--- src/rtl/riscv_pkg.sv ---
// Shared RV32I pipeline encodings and datapath sizes used by the execute stage.
package riscv_pkg;

  localparam int XLEN       = 32;
  localparam int REG_ADDR_W = 5;

  typedef enum logic [2:0] {
    ALU_ADD = 3'b000,
    ALU_SUB = 3'b001,
    ALU_AND = 3'b010,
    ALU_OR  = 3'b011,
    ALU_SLT = 3'b101
  } alu_op_e;

  typedef enum logic [1:0] {
    FWD_RF  = 2'b00,
    FWD_WB  = 2'b01,
    FWD_MEM = 2'b10
  } fwd_sel_e;

  typedef enum logic [1:0] {
    RES_ALU = 2'b00,
    RES_MEM = 2'b01,
    RES_PC4 = 2'b10
  } result_src_e;

endpackage

--- src/rtl/alu.sv ---
// Combinational RV32I ALU: add/sub/and/or/slt; unlisted opcodes produce zero.
module alu #(
  parameter int W = riscv_pkg::XLEN
) (
  input  logic [W-1:0] SrcA,
  input  logic [W-1:0] SrcB,
  input  logic [2:0]   ALUControl,
  output logic [W-1:0] Result,
  output logic         Zero
);
  import riscv_pkg::*;

  logic lt_s;

  assign lt_s = ($signed(SrcA) < $signed(SrcB));

  // operation select; add/sub wrap naturally at W bits
  always_comb begin
    Result = '0;
    case (ALUControl)
      ALU_ADD: Result = SrcA + SrcB;
      ALU_SUB: Result = SrcA - SrcB;
      ALU_AND: Result = SrcA & SrcB;
      ALU_OR:  Result = SrcA | SrcB;
      ALU_SLT: Result = {{(W-1){1'b0}}, lt_s};
      default: Result = '0;
    endcase
  end

  assign Zero = (Result == '0);

endmodule

--- src/rtl/execute_cycle.sv ---
// RV32I execute stage: operand forwarding, ALU, branch/jump resolution and the
// EX/MEM pipeline register feeding the memory stage.
module execute_cycle #(
  parameter int XLEN       = riscv_pkg::XLEN,
  parameter int REG_ADDR_W = riscv_pkg::REG_ADDR_W
) (
  input  logic                  clk,
  input  logic                  rst,
  input  logic                  RegWriteE,
  input  logic [1:0]            ResultSrcE,
  input  logic                  MemWriteE,
  input  logic                  JumpE,
  input  logic                  BranchE,
  input  logic [2:0]            ALUControlE,
  input  logic                  ALUSrcE,
  input  logic [XLEN-1:0]       RD1E,
  input  logic [XLEN-1:0]       RD2E,
  input  logic [XLEN-1:0]       PCE,
  input  logic [REG_ADDR_W-1:0] RdE,
  input  logic [XLEN-1:0]       Imm_ExtE,
  input  logic [XLEN-1:0]       PCPlus4E,
  input  logic [1:0]            ForwardAE,
  input  logic [1:0]            ForwardBE,
  input  logic [XLEN-1:0]       ResultW,
  output logic                  PCSrcE,
  output logic [XLEN-1:0]       PCTargetE,
  output logic                  RegWriteM,
  output logic [1:0]            ResultSrcM,
  output logic                  MemWriteM,
  output logic [XLEN-1:0]       ALUResultM,
  output logic [XLEN-1:0]       WriteDataM,
  output logic [REG_ADDR_W-1:0] RdM,
  output logic [XLEN-1:0]       PCPlus4M
);
  import riscv_pkg::*;

  logic [XLEN-1:0] src_a_s;
  logic [XLEN-1:0] fwd_b_s;
  logic [XLEN-1:0] src_b_s;
  logic [XLEN-1:0] alu_result_s;
  logic            zero_s;

  // SrcA forwarding; the MEM path reads the EX/MEM flop, so no comb loop
  always_comb begin
    src_a_s = RD1E;
    case (ForwardAE)
      FWD_WB:  src_a_s = ResultW;
      FWD_MEM: src_a_s = ALUResultM;
      default: src_a_s = RD1E;
    endcase
  end

  // rs2 forwarding; this value is also the store data regardless of ALUSrcE
  always_comb begin
    fwd_b_s = RD2E;
    case (ForwardBE)
      FWD_WB:  fwd_b_s = ResultW;
      FWD_MEM: fwd_b_s = ALUResultM;
      default: fwd_b_s = RD2E;
    endcase
  end

  assign src_b_s = ALUSrcE ? Imm_ExtE : fwd_b_s;

  alu #(.W(XLEN)) u_alu (
    .SrcA       (src_a_s),
    .SrcB       (src_b_s),
    .ALUControl (ALUControlE),
    .Result     (alu_result_s),
    .Zero       (zero_s)
  );

  assign PCTargetE = PCE + Imm_ExtE;
  assign PCSrcE    = (BranchE & zero_s) | JumpE;

  // EX/MEM register: no stall; bubbles arrive as zeroed control from upstream
  always_ff @(posedge clk) begin
    if (rst) begin
      RegWriteM  <= 1'b0;
      ResultSrcM <= 2'b00;
      MemWriteM  <= 1'b0;
      ALUResultM <= '0;
      WriteDataM <= '0;
      RdM        <= '0;
      PCPlus4M   <= '0;
    end else begin
      RegWriteM  <= RegWriteE;
      ResultSrcM <= ResultSrcE;
      MemWriteM  <= MemWriteE;
      ALUResultM <= alu_result_s;
      WriteDataM <= fwd_b_s;
      RdM        <= RdE;
      PCPlus4M   <= PCPlus4E;
    end
  end

endmodule

--- config.mk ---
export PLATFORM = asap7
export DESIGN_NAME = execute_cycle
export DESIGN_NICKNAME = d
export VERILOG_FILES = /design/src/rtl/riscv_pkg.sv /design/src/rtl/alu.sv /design/src/rtl/execute_cycle.sv
export SDC_FILE = /design/constraint.sdc
export NUM_CORES = 1
export LEC_CHECK = 0
export BUFFER_PORTS_ARGS = -buffer_cell BUFx2_ASAP7_75t_R
export CORE_MARGIN = 1
export CORE_UTILIZATION = 58
export CORNER = TC
export CTS_CLUSTER_DIAMETER = 5
export DETAILED_ROUTE_END_ITERATION = 10
export PLACE_DENSITY = 0.84
export RECOVER_POWER = 25
export SLEW_MARGIN = 10
export SYNTH_ARGS = -nofsm -noshare
export SYNTH_HDL_FRONTEND = slang
export SYNTH_SLANG_ARGS = --single-unit
--- constraint.sdc ---
# times in ps, capacitances in fF
create_clock -name clk -period 1282 [get_ports clk]
set_clock_uncertainty 20 [all_clocks]
set_input_delay 192.3 -clock clk [delete_from_list [all_inputs] [get_ports clk]]
set_output_delay 192.3 -clock clk [all_outputs]
set_load 0.5 [all_outputs]
--- asap7_excerpts/config.mk ---
# Some lines of asap7/config.mk
# The design's config.mk overrides what is set with ?=.
export DONT_USE_CELLS          = *x1p*_ASAP7* *xp*_ASAP7*
export DONT_USE_CELLS          += SDF* ICG*
export PLACE_DENSITY ?= 0.60
export MIN_ROUTING_LAYER       ?= M2
export MIN_CLK_ROUTING_LAYER   ?= M4
export MAX_ROUTING_LAYER       ?= M7
--- asap7_excerpts/tech.lef ---
# Some lines of asap7/lef/asap7_tech_1x_201209.lef
LAYER M2
  TYPE ROUTING ;
  DIRECTION HORIZONTAL ;
  WIDTH 0.018 ;
  PITCH 0.045 0.036 ;
END M2
LAYER M3
  TYPE ROUTING ;
  DIRECTION VERTICAL ;
  PITCH 0.036 ;
  WIDTH 0.018 ;
END M3
LAYER M4
  TYPE ROUTING ;
  DIRECTION HORIZONTAL ;
  PITCH 0.048 ;
  WIDTH 0.024 ;
END M4
LAYER M5
  TYPE ROUTING ;
  DIRECTION VERTICAL ;
  PITCH 0.048 ;
  WIDTH 0.024 ;
END M5
LAYER M6
  TYPE ROUTING ;
  DIRECTION HORIZONTAL ;
  PITCH 0.064 ;
  WIDTH 0.032 ;
END M6
LAYER M7
  TYPE ROUTING ;
  DIRECTION VERTICAL ;
  PITCH 0.064 ;
  WIDTH 0.032 ;
  TYPE ROUTING ;
  DIRECTION VERTICAL ;
END M7
# Some lines of asap7/lef/asap7sc7p5t_28_R_1x_220121a.lef
SITE asap7sc7p5t
  CLASS CORE ;
  SIZE 0.054 BY 0.270 ;
END asap7sc7p5t
--- asap7_excerpts/setRC.tcl ---
# Some lines of asap7/setRC.tcl
# Resistance in kohm and capacitance in fF, per um of wire. Final timing uses extracted values instead.
set_layer_rc -layer M2 -resistance 4.62311E-02 -capacitance 1.84542E-01
set_layer_rc -layer M3 -resistance 3.63251E-02 -capacitance 1.53955E-01
set_layer_rc -layer M4 -resistance 2.03083E-02 -capacitance 1.89434E-01
set_layer_rc -layer M5 -resistance 1.93005E-02 -capacitance 1.71593E-01
set_layer_rc -layer M6 -resistance 1.18619E-02 -capacitance 1.76146E-01
set_layer_rc -layer M7 -resistance 1.25311E-02 -capacitance 1.47030E-01
set_wire_rc -signal -resistance 3.23151E-02 -capacitance 1.73323E-01
set_wire_rc -clock -resistance 5.13971E-02 -capacitance 1.44549E-01
--- asap7_excerpts/cells.lib ---
/* An excerpt, not the whole library; the values are those that the flow read. Cells: for some kinds
   of gate, the type with the most instances after synthesis of the first run. Some cells of the
   worst setup path after synthesis of the first run are included. Delay tables are given for some
   arcs of that path, cut to the rows and columns near its slews and loads. Where several tables fit
   an arc's edges, the slowest sets its delay; tables that set no delay on this path are left out.
   Further tables are examples, with their first few index points only. All files have the units and
   conditions of the first. Everything else is left out. */
/* asap7/lib/NLDM/asap7sc7p5t_AO_RVT_TT_nldm_211120.lib.gz */
library (asap7sc7p5t_AO_RVT_TT_nldm_211120) {
  delay_model : table_lookup;
  capacitive_load_unit (1,ff);
  leakage_power_unit : "1pW";
  time_unit : "1ps";
  voltage_unit : "1V";
  input_threshold_pct_fall : 50;
  input_threshold_pct_rise : 50;
  nom_temperature : 25;
  nom_voltage : 0.7;
  output_threshold_pct_fall : 50;
  output_threshold_pct_rise : 50;
  slew_lower_threshold_pct_fall : 10;
  slew_lower_threshold_pct_rise : 10;
  slew_upper_threshold_pct_fall : 90;
  slew_upper_threshold_pct_rise : 90;
  operating_conditions (PVT_0P7V_25C) {
    process : 1;
    temperature : 25;
    voltage : 0.7;
  }
  lu_table_template (delay_template_7x7_x1) {
    variable_1 : input_net_transition;
    variable_2 : total_output_net_capacitance;
  }
  cell (AO211x2_ASAP7_75t_R) {
    area : 0.23328;
    pin (Y) {
      direction : output;
      function : "(A1 * A2) + (B) + (C)";
      timing () {
        related_pin : "C";
        timing_sense : positive_unate;
        timing_type : combinational;
        when : "(A1 * !A2 * !B)";
        cell_fall (delay_template_7x7_x1) {
          index_1 ("5, 10, 20, 40");
          index_2 ("1.44, 2.88");
          values ( \
            "22.6603, 26.131", \
            "23.9031, 27.3672", \
            "26.8414, 30.2974", \
            "32.0079, 35.5241" \
          );
        }
      }
    }
    pin (A1) {
      direction : input;
      capacitance : 0.904652;
    }
    pin (A2) {
      direction : input;
      capacitance : 0.85239;
    }
    pin (B) {
      direction : input;
      capacitance : 0.820134;
    }
    pin (C) {
      direction : input;
      capacitance : 0.859869;
    }
  }
}
/* asap7/lib/NLDM/asap7sc7p5t_INVBUF_RVT_TT_nldm_220122.lib.gz */
library (asap7sc7p5t_INVBUF_RVT_TT_nldm_211120) {
  lu_table_template (delay_template_7x7_x1) {
    variable_1 : input_net_transition;
    variable_2 : total_output_net_capacitance;
  }
  cell (BUFx4f_ASAP7_75t_R) {
    area : 0.11664;
    pin (Y) {
      direction : output;
      function : "A";
      timing () {
        related_pin : "A";
        timing_sense : positive_unate;
        timing_type : combinational;
        cell_fall (delay_template_7x7_x1) {
          index_1 ("10, 20");
          index_2 ("5.76, 11.52");
          values ( \
            "22.2991, 27.5197", \
            "25.9408, 31.1485" \
          );
        }
      }
    }
    pin (A) {
      direction : input;
      capacitance : 1.00419;
    }
  }
  cell (INVx1_ASAP7_75t_R) {
    area : 0.04374;
    leakage_power () {
      value : 51.1588;
    }
    pin (Y) {
      direction : output;
      function : "!A";
    }
    pin (A) {
      direction : input;
      capacitance : 0.619928;
    }
  }
}
/* asap7/lib/NLDM/asap7sc7p5t_OA_RVT_TT_nldm_211120.lib.gz */
library (asap7sc7p5t_OA_RVT_TT_nldm_211120) {
  lu_table_template (delay_template_7x7_x1) {
    variable_1 : input_net_transition;
    variable_2 : total_output_net_capacitance;
  }
  cell (OA211x2_ASAP7_75t_R) {
    area : 0.11664;
    pin (Y) {
      direction : output;
      function : "(A1 * B * C) + (A2 * B * C)";
      timing () {
        related_pin : "A1";
        timing_sense : positive_unate;
        timing_type : combinational;
        cell_fall (delay_template_7x7_x1) {
          index_1 ("10, 20, 40, 80");
          index_2 ("1.44, 2.88");
          values ( \
            "32.9037, 36.8356", \
            "35.2463, 39.199", \
            "40.2139, 44.1153", \
            "48.3965, 52.5205" \
          );
        }
      }
    }
    pin (A1) {
      direction : input;
      capacitance : 0.488092;
    }
    pin (A2) {
      direction : input;
      capacitance : 0.516908;
    }
    pin (B) {
      direction : input;
      capacitance : 0.393812;
    }
    pin (C) {
      direction : input;
      capacitance : 0.404454;
    }
  }
}
/* asap7/lib/NLDM/asap7sc7p5t_SIMPLE_RVT_TT_nldm_211120.lib.gz */
library (asap7sc7p5t_SIMPLE_RVT_TT_nldm_211120) {
  lu_table_template (delay_template_7x7_x1) {
    variable_1 : input_net_transition;
    variable_2 : total_output_net_capacitance;
  }
  power_lut_template (power_template_7x7_x1) {
    variable_1 : input_transition_time;
    variable_2 : total_output_net_capacitance;
  }
  cell (AND2x2_ASAP7_75t_R) {
    area : 0.08748;
    leakage_power () {
      value : 149.786;
    }
    pin (Y) {
      direction : output;
      function : "(A * B)";
      timing () {
        related_pin : "B";
        timing_sense : positive_unate;
        timing_type : combinational;
        cell_fall (delay_template_7x7_x1) {
          index_1 ("20, 40");
          index_2 ("1.44, 2.88, 5.76");
          values ( \
            "24.3725, 27.4639, 32.7735", \
            "30.8326, 34.0313, 39.3245" \
          );
        }
      }
    }
    pin (A) {
      direction : input;
      capacitance : 0.483326;
    }
    pin (B) {
      direction : input;
      capacitance : 0.526322;
    }
  }
  cell (FAx1_ASAP7_75t_R) {
    area : 0.20412;
    pin (CON) {
      direction : output;
      function : "(!A * !B) + (!A * !CI) + (!B * !CI)";
      timing () {
        related_pin : "A";
        timing_sense : negative_unate;
        timing_type : combinational;
        when : "(B * !CI)";
        cell_rise (delay_template_7x7_x1) {
          index_1 ("5, 10, 20");
          index_2 ("0.72, 1.44");
          values ( \
            "19.4293, 25.1288", \
            "21.0477, 26.8016", \
            "23.9436, 29.6903" \
          );
        }
      }
    }
    pin (SN) {
      direction : output;
      function : "(A * B * !CI) + (A * !B * CI) + (!A * B * CI) + (!A * !B * !CI)";
    }
    pin (A) {
      direction : input;
      capacitance : 1.82696;
    }
    pin (B) {
      direction : input;
      capacitance : 1.99671;
    }
    pin (CI) {
      direction : input;
      capacitance : 1.49446;
    }
  }
  cell (NAND2x1_ASAP7_75t_R) {
    area : 0.08748;
    leakage_power () {
      value : 91.2355;
    }
    pin (Y) {
      direction : output;
      function : "(!A) + (!B)";
      internal_power () {
        related_pin : "B";
        rise_power (power_template_7x7_x1) {
          index_1 ("5, 10");
          index_2 ("0.72, 1.44");
          values ( \
            "0.193895, 0.201608", \
            "0.186267, 0.19231" \
          );
        }
      }
    }
    pin (A) {
      direction : input;
      capacitance : 0.990183;
    }
    pin (B) {
      direction : input;
      capacitance : 0.990331;
    }
  }
}
== The excerpt's cells in the synthesized netlist of the first run ==
Cells by type
  NAND2x1: count 208, area of all instances 18.196 um^2
  AND2x2: count 178, area of all instances 15.571 um^2
  INVx1: count 158, area of all instances 6.911 um^2
  OA211x2: count 70, area of all instances 8.165 um^2
  AO211x2: count 24, area of all instances 5.599 um^2
  FAx1: count 4, area of all instances 0.816 um^2
  BUFx4f: count 3, area of all instances 0.350 um^2
  types not in the excerpt (42): count 1242, area of all instances 164.054 um^2
  all cells: count 1887, area of all instances 219.662 um^2

== Slew, load and delay along the worst setup path after synthesis of the first run ==
Ideal clock, no wire load.
Start of the path
  kind: input to output
  input arrival: 192.3 ps
Arc by arc
  BUFx3: pins A to Y, edges fall to fall, slew at the input 0.0 ps, output load 5.93 fF, cell delay 21.1 ps
  BUFx4f: pins A to Y, edges fall to fall, slew at the input 17.9 ps, output load 6.01 fF, cell delay 25.4 ps
  BUFx3: pins A to Y, edges fall to fall, slew at the input 14.8 ps, output load 6.98 fF, cell delay 27.5 ps
  OA211x2: pins A1 to Y, edges fall to fall, slew at the input 20.2 ps, output load 0.91 fF, cell delay 33.8 ps
  AO31x2: pins B to Y, edges fall to fall, slew at the input 13.8 ps, output load 3.54 fF, cell delay 26.8 ps
  OR3x1: pins A to Y, edges fall to fall, slew at the input 16.1 ps, output load 3.45 fF, cell delay 40.1 ps
  AND2x2: pins B to Y, edges fall to fall, slew at the input 29.9 ps, output load 3.94 fF, cell delay 32.7 ps
  OR3x1: pins A to Y, edges fall to fall, slew at the input 18.3 ps, output load 3.52 fF, cell delay 40.9 ps
  OR4x1: pins C to Y, edges fall to fall, slew at the input 30.2 ps, output load 0.86 fF, cell delay 41.8 ps
  AO211x2: pins C to Y, edges fall to fall, slew at the input 15.1 ps, output load 0.39 fF, cell delay 22.9 ps
  OA211x2: pins B to Y, edges fall to fall, slew at the input 7.2 ps, output load 1.46 fF, cell delay 35.9 ps
  OA211x2: pins A1 to Y, edges fall to fall, slew at the input 15.7 ps, output load 2.59 fF, cell delay 37.4 ps
  MAJx2: pins B to Y, edges fall to fall, slew at the input 19.5 ps, output load 0.96 fF, cell delay 31.6 ps
  MAJx2: pins C to Y, edges fall to fall, slew at the input 10.7 ps, output load 1.83 fF, cell delay 29.9 ps
  FAx1: pins A to CON, edges fall to rise, slew at the input 13.6 ps, output load 0.55 fF, cell delay 20.8 ps
  OR4x1: pins D to Y, edges rise to rise, slew at the input 35.1 ps, output load 0.57 fF, cell delay 22.8 ps
  OA21x2: pins B to Y, edges rise to rise, slew at the input 9.4 ps, output load 1.48 fF, cell delay 22.9 ps
  AND5x1: pins B to Y, edges rise to rise, slew at the input 12.5 ps, output load 0.57 fF, cell delay 37.6 ps
  AND4x1: pins D to Y, edges rise to rise, slew at the input 15.5 ps, output load 0.51 fF, cell delay 30.1 ps
  AND5x1: pins E to Y, edges rise to rise, slew at the input 13.1 ps, output load 0.57 fF, cell delay 40.9 ps
  AND4x1: pins D to Y, edges rise to rise, slew at the input 15.4 ps, output load 0.57 fF, cell delay 30.5 ps
  AND4x1: pins D to Y, edges rise to rise, slew at the input 13.5 ps, output load 1.03 fF, cell delay 32.8 ps
  AO31x2: pins A2 to Y, edges rise to rise, slew at the input 17.6 ps, output load 0.50 fF, cell delay 21.6 ps
End of the path
  data arrival time: 900.0 ps
  data required time: 1069.7 ps
  setup slack: 169.7 ps

==> key figures, run 1 <==
Status
  • Status: finished clean

Clock tree
  • Post CTS Setup Buffer Count: 0
  • Clk buf depth: 2
  • CTS Root Cell: BUFx4
  • Clock transition at path regs: between 30 and 40 ps
  • Clk sinks: 105
  • Num CTS Buffers: 9
  • CTS tree: done
  • H-tree depth: 3
  • Post-CTS sizing: 0
  • Worst-skew pair later-pin latency: 75 ps
  • # hold bufs at CTS: 0

Job
  • MaxCap Viol Count: 0

Die
  • IO Pins: 351
  • Die height: between 20 and 25 um
  • Row count: ~70
  • Total die area: between 400 and 500 um2
  • Die W: around 21 um
  • Starting density of the core: 0.591
  • Core area: about 370 um2

Power and ir drop
  • Worst VDD drop: approximately 0.00063 V
  • Pwr dens: 1930 nW/um2
  • Leak Pwr: about 190 nW

STA
  • Fin crit period: about 1200 ps
  • Setup TNS: 0 ps
  • # setup viols final: 0
  • Slew Viols, Final: 0
  • Max Freq: between 800 and 900 MHz
  • Endpoints failing hold: 0
  • Fin crit share: 0.964
  • Hold_ws: around 81 ps
  • Worst Tran Pin Value: between 200 and 250 ps
  • Slew Limit Headroom: 0.278
  • RSZ-0062 raised after global routing: no

Synthesis
  • Syn nets: 2,104
  • Distinct cells, synth: 49
  • Asr flop ratio synth: 0
  • YS warnings: 1
  • Post-synthesis register bit count: approximately 110
  • Syn Area/Cell: roughly 0.12 um2
  • Predominant post-synthesis flop cell: DFFHQNx1
  • Post-synthesis sequential area ratio: 0.139
  • Cell Area, Synth: 220 um2
  • Cells after Synth: 1,887

Layout
  • # nets final: roughly 2,400
  • Filler cell count: roughly 1,900
  • # diodes: 0
  • Share of layout cells above drive strength 1: 0.496
  • Area grow syn2layout: 11.9%
  • Post-Layout Inst Area: between 200 and 250 um2

Detailed routing
  • Mean routed wirelength per cell: 2.75 um
  • Uppermost layer routed: M6
  • Antenna violation net count after detailed routing: 0
  • M3 routed wirelength: between 3 and 4 mm
  • Wire length on M4: between 800 and 900 um
  • Detailed Route Iter0 Violations: approximately 470
  • Residual DRC count: 0
  • Via density: 8.45
  • M2 wire length: about 1.8 mm
  • Via count: slightly below 20,000
  • DRT Wirelength: about 6.4 mm
  • First-pass iteration count of the detailed router: 6

Global routing
  • Vias in the first global route: around 18,000
  • First-pass GRT wire length: approximately 9.4 mm
  • GRT overflow: 0
  • Largest net degree at the start of global routing: 87
  • GRT Resource Usage Total: 0.162

Critical path
  • CP max FO: 30
  • CP endpoint kind: primary output
  • Setup CP Type: in2out
  • WP data arrival: just over 1000 ps
  • Critical Path RT: 1070 ps
  • Worst setup SP type: primary input

Placement
  • RD Place Congestion: between 0.6 and 0.7
  • HPWL after DPL: approximately 5.3 mm
  • Port bufs: between 300 and 400
  • Dpl cell area: around 240 um2

Hold path
  • Worst min path class: reg2reg
[flip-flops by register name, indices dropped and copies added, names as in the netlist]
register and flops:
ALUResultM 32, MemWriteM 1, PCPlus4M 32, RdM 5
RegWriteM 1, ResultSrcM 2, WriteDataM 32
[cell type report]
class	count	area, um2	share of cell area
clock buffers	11	1.47	0.00599
clock inverters	5	1.14	0.00463
inverters	163	7.28	0.0296
multi-input cells	1506	173	0.703
flip-flops and latches	105	30.6	0.125
well taps	142	4.14	0.0168
repair buffers	378	28.5	0.116
[cell usage in the layout (no fill, tap or decap), drive strengths merged, types with 24 or more instances in the layout]
master	n
OA211	70
NOR2	94
OR2	73
AO211	24
AOI21	27
AO32	36
OA31	26
AO21	90
DFFHQN	105
NAND2	209
XOR2	51
AOI211	48
OA21	84
XNOR2	35
BUF	389
AND3	52
AND4	26
INV	166
MAJ	91
OR3	63
OAI21	76
AND2	178
AO221	24
AO31	31
[cell families after synthesis]
logic type               after synthesis  synth area share
AO/OA/AOI/OAI                        580             0.357
XOR/XNOR                              86            0.0629
flip-flops                           105             0.139
buffers and inverters                276            0.0743
AND/OR/NAND/NOR                      745             0.309
adder cells (fa/ha/maj)               95            0.0581
[metrics by stage]
| step | total power, mW | setup WS (ps) | util | instances |
|---|---|---|---|---|
| after global routing | 0.486 | 32.1 | 0.662 | 2310 |
| after global placement | 0.405 | 69.0 | 0.654 | 2292 |
| after floorplan | 0.349 | 170 | - | 1887 |
| after CTS | 0.470 | 58.8 | 0.661 | 2308 |
| after detailed placement | 0.409 | 59.5 | 0.654 | 2292 |
| final | 0.474 | 46.3 | 0.662 | 2310 |
[cell usage after synthesis, drive strengths merged, types with 13 or more instances]
cell,instances,area [um2]
XOR2,51,8.18
OAI21,76,8.86
AO221,24,3.50
NOR2,94,8.22
AND4,26,2.65
AOI211,48,8.40
AOI21,27,3.15
BUF,113,9.05
AO32,36,4.20
AO31,31,7.23
OA31,26,5.69
AO22,13,1.72
OR4,19,1.94
MAJ,91,11.9
AO21,90,7.89
NOR3,14,2.25
AO211,24,5.60
AND2,178,15.6
AND3,52,4.55
OR3,63,5.53
DFFHQN,105,30.6
XNOR2,35,5.63
OA211,70,8.16
INV,163,7.28
OR2,73,6.39
OA21,84,8.57
NAND2,209,18.3
[power by group]
part	internal, mW	switching (mW)	leakage, nW
Clock	0.0255	0.0392	2.88
Combinational	0.141	0.159	161
Sequential	0.106	0.00262	23.8
Total	0.272	0.201	188
[path summary, 6_finish.rpt]
kind              cells past startpoint           start  slack (ps)        endpoint
setup / recovery                     24    ForwardBE[1]          46          PCSrcE
hold / removal                        4  ALUResultM[17]          81  WriteDataM[17]
setup reg to reg                     18   ALUResultM[0]         647  ALUResultM[28]
hold reg to reg                       4  ALUResultM[17]          81  WriteDataM[17]
[worst max-delay path, stage by stage]
cell     delay [ps]
BUFx2            22
BUFx3            52
OR2x2            40
OAI21x1          13
AO32x1           55
OR3x1            51
AND2x2           33
OR4x1            38
AO21x2           37
AO211x2          28
OA211x2          38
OA211x2          39
MAJx2            32
MAJx2            30
FAx1             23
OR4x1            31
OA21x2           27
AND5x1           39
AND4x1           32
AND5x1           43
AND4x1           34
AND4x1           37
AO31x2           23
BUFx2            18
[metal layers]
| metal | up-vias | track usage |
|---|---|---|
| M2 | 10300 | 0.313 |
| M4 | 368 | 0.0410 |
| M7 | - | 0 |
| M6 | 0 | 0 |
| M5 | 6 | 0.0668 |
| M3 | 1656 | 0.360 |
| M1 | 7235 | - |
Power figures use the tool's default switching activity.
==> run 2: changes to the inputs <==
==> constraint.sdc (replaced) <==
# times in ps, capacitances in fF
create_clock -name clk -period 1350 [get_ports clk]
set_clock_uncertainty 20 [all_clocks]
set_input_delay 202.5 -clock clk [delete_from_list [all_inputs] [get_ports clk]]
set_output_delay 202.5 -clock clk [all_outputs]
set_load 0.5 [all_outputs]
==> key figures, run 2 (synthesis gave the netlist of run 1 again) <==
Detailed routing
  • Antenna violation net count after detailed routing: 0
  • Via count: 19,400
  • First-pass iteration count of the detailed router: 4
  • Residual DRC count: 0
  • Detailed Route Iter0 Violations: a little under 400
  • DRT Wirelength: 6.37 mm
  • Mean routed wirelength per cell: 2.77 um
  • Via density: ~8.4

Critical path
  • WP data arrival: 1061 ps
  • Worst R2R Start: ALUResultM[17]
  • Critical Path RT: between 1000 and 1500 ps
  • Reg2Reg Depth: 17
  • Setup CP Type: in2out
  • Crit path to: PCSrcE
  • Worst setup SP type: primary input
  • R2r endpoint: ALUResultM[31]
  • CP max FO: 28
  • FF-to-FF setup slack: approximately 700 ps
  • CP endpoint kind: primary output
  • Worst setup path startpoint: ALUSrcE

Hold path
  • Worst min path class: reg2reg

Placement
  • RD Place Congestion: ~0.66
  • Port bufs: 350
  • HPWL after DPL: approximately 5.2 mm
  • Dpl cells: 2,285
  • Dpl cell area: roughly 240 um2

STA
  • Setup TNS: 0 ps
  • Worst Tran Pin Value: around 230 ps
  • Slew Viols, Final: 0
  • Endpoints failing hold: 0
  • # setup viols final: 0
  • Slew Limit Headroom: 0.272
  • RSZ-0062 raised after global routing: no
  • Max Freq: about 780 MHz
  • Fin crit share: 0.951
  • Fin crit period: 1284 ps

Clock tree
  • H-tree depth: 3
  • Post-CTS sizing: 0
  • Worst-skew pair later-pin latency: just over 70 ps
  • Post CTS Setup Buffer Count: 0
  • Clk sinks: 105
  • Clock transition at path regs: between 30 and 40 ps
  • Clk buf depth: 2
  • Num CTS Buffers: 9
  • CTS Root Cell: BUFx4
  • # hold bufs at CTS: 0
  • CTS tree: done

Power and ir drop
  • Worst VDD drop: about 0.00084 V
  • Tot Pwr: approximately 450 uW
  • Leak Pwr: roughly 190 nW
  • Pwr dens: around 1800 nW/um2

Layout
  • # nets final: 2,373
  • # diodes: 0
  • Largest registers: ALUResultM (32), PCPlus4M (32), WriteDataM (32)
  • Commonest non-fill, non-tap cells in the layout: 353 x BUFx2, 208 x NAND2x1, 178 x AND2x2
  • Share of layout cells above drive strength 1: 0.494
  • Post-Layout Inst Area: about 240 um2
  • Area grow syn2layout: 11.5%
  • Post-layout util: 0.659
  • Post-Layout Cell Count: about 2,300
  • Most common cell after layout, fill and taps aside: BUFx2

Die
  • Total die area: approximately 460 um2
  • Row count: 71
  • Starting density of the core: 0.591
  • Die height: approximately 21 um
  • IO Pins: between 300 and 400
  • Core area: 372 um2
  • Die W: roughly 21 um

Global routing
  • Largest net degree at the start of global routing: between 80 and 90
  • Vias in the first global route: approximately 18,000
  • GRT Resource Usage Total: 0.162
  • First-pass GRT wire length: 9.44 mm
  • GRT overflow: 0

Job
  • MaxCap Viol Count: 0

Status
  • Status: finished clean
[run 2: cell type report]
class / instances / area, um2
clock buffers: 9 / 0.919
clock inverters: 7 / 1.59
fillers: 2004 / 127
inverters: 163 / 7.28
multi-input cells: 1506 / 173
flip-flops and latches: 105 / 30.6
well taps: 142 / 4.14
repair buffers: 371 / 27.7
[run 2: power breakdown]
part | internal (mW) | total [mW] | switching, mW
combinational | 0.133 | 0.285 | 0.152
sequential | 0.100 | 0.103 | 0.00255
clock | 0.0174 | 0.0578 | 0.0404
total | 0.251 | 0.446 | 0.195
[run 2: worst min path at each step]
stage	startpoint	end	slack [ps]	depth (start not counted)
finish	ALUResultM[16]	WriteDataM[16]	80	4
global route	ALUResultM[20]	WriteDataM[20]	82	4
CTS	ALUResultM[20]	WriteDataM[20]	79	4
detailed placement	ALUResultM[1]	WriteDataM[1]	82	4
global placement	ALUResultM[31]	WriteDataM[31]	81	3
floorplan	ALUResultM[28]	WriteDataM[28]	72	4
[run 2: layer usage]
| metal | global-route usage | routed length, um | vias up |
|---|---|---|---|
| M7 | 0 | 0 | - |
| M2 | 0.311 | 1830 | 10100 |
| M1 | - | - | 7221 |
| M3 | 0.362 | 3320 | 1642 |
| M6 | 0 | 6 | 0 |
| M4 | 0.0459 | 806 | 355 |
| M5 | 0.0620 | 411 | 2 |
[run 2: critical path: stages]
cell and delay (ps):
BUFx2 18, BUFx3 38, NOR2x1 33, BUFx3 47
AO32x1 57, OR3x1 52, AO22x2 42, OR3x1 44
OR4x1 43, AO211x2 24, OA211x2 38, OA211x2 38
MAJx2 32, MAJx2 30, FAx1 23, OR4x1 30
OA21x2 27, AND5x1 39, AND4x1 32, AND5x1 42
AND4x1 35, AND4x1 37, AO31x2 23, BUFx2 18
[run 2: per-stage QoR]
stage                     setup slack, ps  hold slack [ps]
after floorplan                       217             71.9
after global placement               90.2             81.1
after detailed placement             81.4             82.1
after CTS                            81.1             78.6
after global routing                 52.9             82.3
final                                66.5             79.7
==> run 3: changes to the inputs <==
--- a/config.mk
+++ b/config.mk
@@ -5,6 +5,7 @@
 export SDC_FILE = /design/constraint.sdc
 export NUM_CORES = 1
 export LEC_CHECK = 0
+export ABC_AREA = 1
 export BUFFER_PORTS_ARGS = -buffer_cell BUFx2_ASAP7_75t_R
 export CORE_MARGIN = 1
 export CORE_UTILIZATION = 58
==> key figures, run 3 <==
Status
  • Status: finished clean

Global routing
  • GRT overflow: 0
  • First-pass GRT wire length: 9.15 mm
  • GRT Resource Usage Total: 0.156
  • Vias in the first global route: roughly 18,000
  • Largest net degree at the start of global routing: 51

Synthesis
  • Largest family of logic cells by synthesized area: simple AND/OR/NAND/NOR gates
  • Cell with the most instances after synthesis: INVx1
  • Cells after Synth: 2,045
  • Post-synthesis xor/xnor area fraction: 0.0508
  • Compound-Gate Fraction of Synth Area: 0.340
  • Top cell type's share of synthesized area: 0.138
  • Syn Area/Cell: 0.108 um2
  • YS warnings: 1
  • Synth area leader: DFFHQNx1
  • Post-synthesis sequential area ratio: 0.138
  • Predominant post-synthesis flop cell: DFFHQNx1
  • Post-synthesis simple-gate area fraction: 0.360
  • Asr flop ratio synth: 0
  • Adder-cell share of the synthesized area: 0.00666
  • Post-synthesis register bit count: approximately 110
  • Distinct cells, synth: between 40 and 50
  • Syn nets: ~2,300
  • Top cells by area, synth: DFFHQNx1 14%, AOI21x1 11%, OAI21x1 10%
  • Cell Area, Synth: around 220 um2
  • Top cells by count, synth: 368 x INVx1, 215 x NAND2x1, 213 x AOI21x1

Layout
  • Share of layout cells above drive strength 1: 0.340
  • Post-Layout Inst Area: around 250 um2
  • Post-Layout Cell Count: approximately 2,500
  • Largest registers: ALUResultM (32), PCPlus4M (32), WriteDataM (32)
  • # nets final: 2,583
  • Commonest non-fill, non-tap cells in the layout: 367 x INVx1, 350 x BUFx2, 215 x NAND2x1
  • Area grow syn2layout: 12.9%
  • # diodes: 0
  • Post-layout util: 0.659
  • Most common cell after layout, fill and taps aside: INVx1

Clock tree
  • Post-CTS sizing: 0
  • # hold bufs at CTS: 0
  • CTS tree: done
  • CTS Root Cell: BUFx4
  • Worst-skew pair later-pin latency: ~73 ps
  • Clk sinks: 105
  • Clock transition at path regs: ~34 ps
  • H-tree depth: 3
  • Post CTS Setup Buffer Count: 0
  • Clk buf depth: 2
  • Num CTS Buffers: 9

STA
  • Worst Tran Pin Value: 254 ps
  • Slew Viols, Final: 0
  • Max Freq: around 810 MHz
  • Fin crit period: between 1000 and 1500 ps
  • Slew Limit Headroom: 0.205
  • Endpoints failing hold: 0
  • # setup viols final: 0
  • Setup WS post-layout: 109 ps
  • RSZ-0062 raised after global routing: no
  • Hold_ws: between 50 and 60 ps
  • Setup TNS: 0 ps
  • Fin crit share: 0.919

Die
  • Row count: around 70
  • Starting density of the core: 0.584
  • IO Pins: approximately 350
  • Die W: about 22 um
  • Core area: approximately 380 um2
  • Total die area: 464 um2
  • Die height: between 20 and 25 um

Critical path
  • Worst R2R Start: ALUResultM[2]
  • Critical Path RT: about 1100 ps
  • CP max FO: 16
  • Crit-path most repeated cell: NAND2x1
  • WP data arrival: a little over 1000 ps
  • Setup CP Type: in2out
  • CP endpoint kind: primary output
  • Crit-path max cell delay: roughly 55 ps
  • Worst setup SP type: primary input
  • Slowest CP cell: BUFx3
  • Worst setup path startpoint: ForwardBE[1]

Placement
  • Port bufs: 350
  • HPWL after DPL: ~5.4 mm
  • Dpl cells: ~2,500
  • Worst slack at placement: approximately 120 ps
  • RD Place Congestion: ~0.66
  • Dpl cell area: 247 um2

Hold path
  • Worst min path class: reg2reg
  • Hold Crit Start: ALUResultM[13]

Detailed routing
  • First-pass iteration count of the detailed router: 6
  • DRT Wirelength: between 6 and 7 mm
  • Wire length on M4: 1.11 mm
  • M2 wire length: roughly 2 mm
  • M3 routed wirelength: ~2.8 mm
  • Via density: roughly 7.6
  • Residual DRC count: 0
  • Antenna violation net count after detailed routing: 0
  • Mean routed wirelength per cell: roughly 2.4 um
  • Via count: 19,000
  • Detailed Route Iter0 Violations: ~230

Power and ir drop
  • Tot Pwr: between 400 and 500 uW
  • Worst VDD drop: 0.000788 V
  • Pwr dens: 1790 nW/um2
  • Leak Pwr: between 150 and 200 nW

Job
  • MaxCap Viol Count: 0
==> run 3: cell types whose count changed after synthesis, sizes merged, moves of 63 or more <==
cell,delta
OAI21,+123
OA211,-70
NOR2,+125
AOI21,+186
INV,+225
OR2,-63
MAJ,-86
==> run 3: logic make-up after synthesis <==
group | count (synthesis)
simple gates | 786
compound gates | 634
buf+inv | 441
flops | 105
xor+xnor | 70
fa+ha+maj | 9
==> run 3: layout make-up <==
cell class,instances,area (um2)
Timing Repair Buffer,363,26.8
Fill cell,2024,129
Inverter,388,17.4
Multi-Input combinational cell,1499,168
Sequential cell,105,30.6
Clock buffer,12,2.00
Tap cell,144,4.20
Clock inverter,4,1.22
==> run 3: final timing paths <==
| check | to | slack [ps] | cells past startpoint |
|---|---|---|---|
| max reg2reg | ALUResultM[0] | 738 | 21 |
| min | WriteDataM[13] | 52 | 2 |
| max | PCSrcE | 109 | 33 |
| min reg2reg | WriteDataM[13] | 52 | 2 |
==> run 3: power breakdown <==
part           total, mW  leakage (nW)  internal [mW]  switching (mW)
combinational      0.274           167          0.102           0.172
clock             0.0699          3.66         0.0331          0.0368
sequential         0.102          23.7         0.0987         0.00371
==> run 3: metal layers <==
metal  track usage  share of wire  up-vias
M1               -              -     7204
M2           0.363           0.33     9995
M3           0.304           0.45     1574
M4          0.0613           0.18      245
M5          0.0332          0.036        2
M6               0              0        0
M7               0              0        -
==> run 3: worst max-delay path, delay by kind of cell <==
family | cells | cell delay [ps]
AOI/OAI and AO/OA | 9 | 175
adders and majority gates | 1 | 28
buffers and inverters | 5 | 163
and+or+nand+nor | 18 | 429
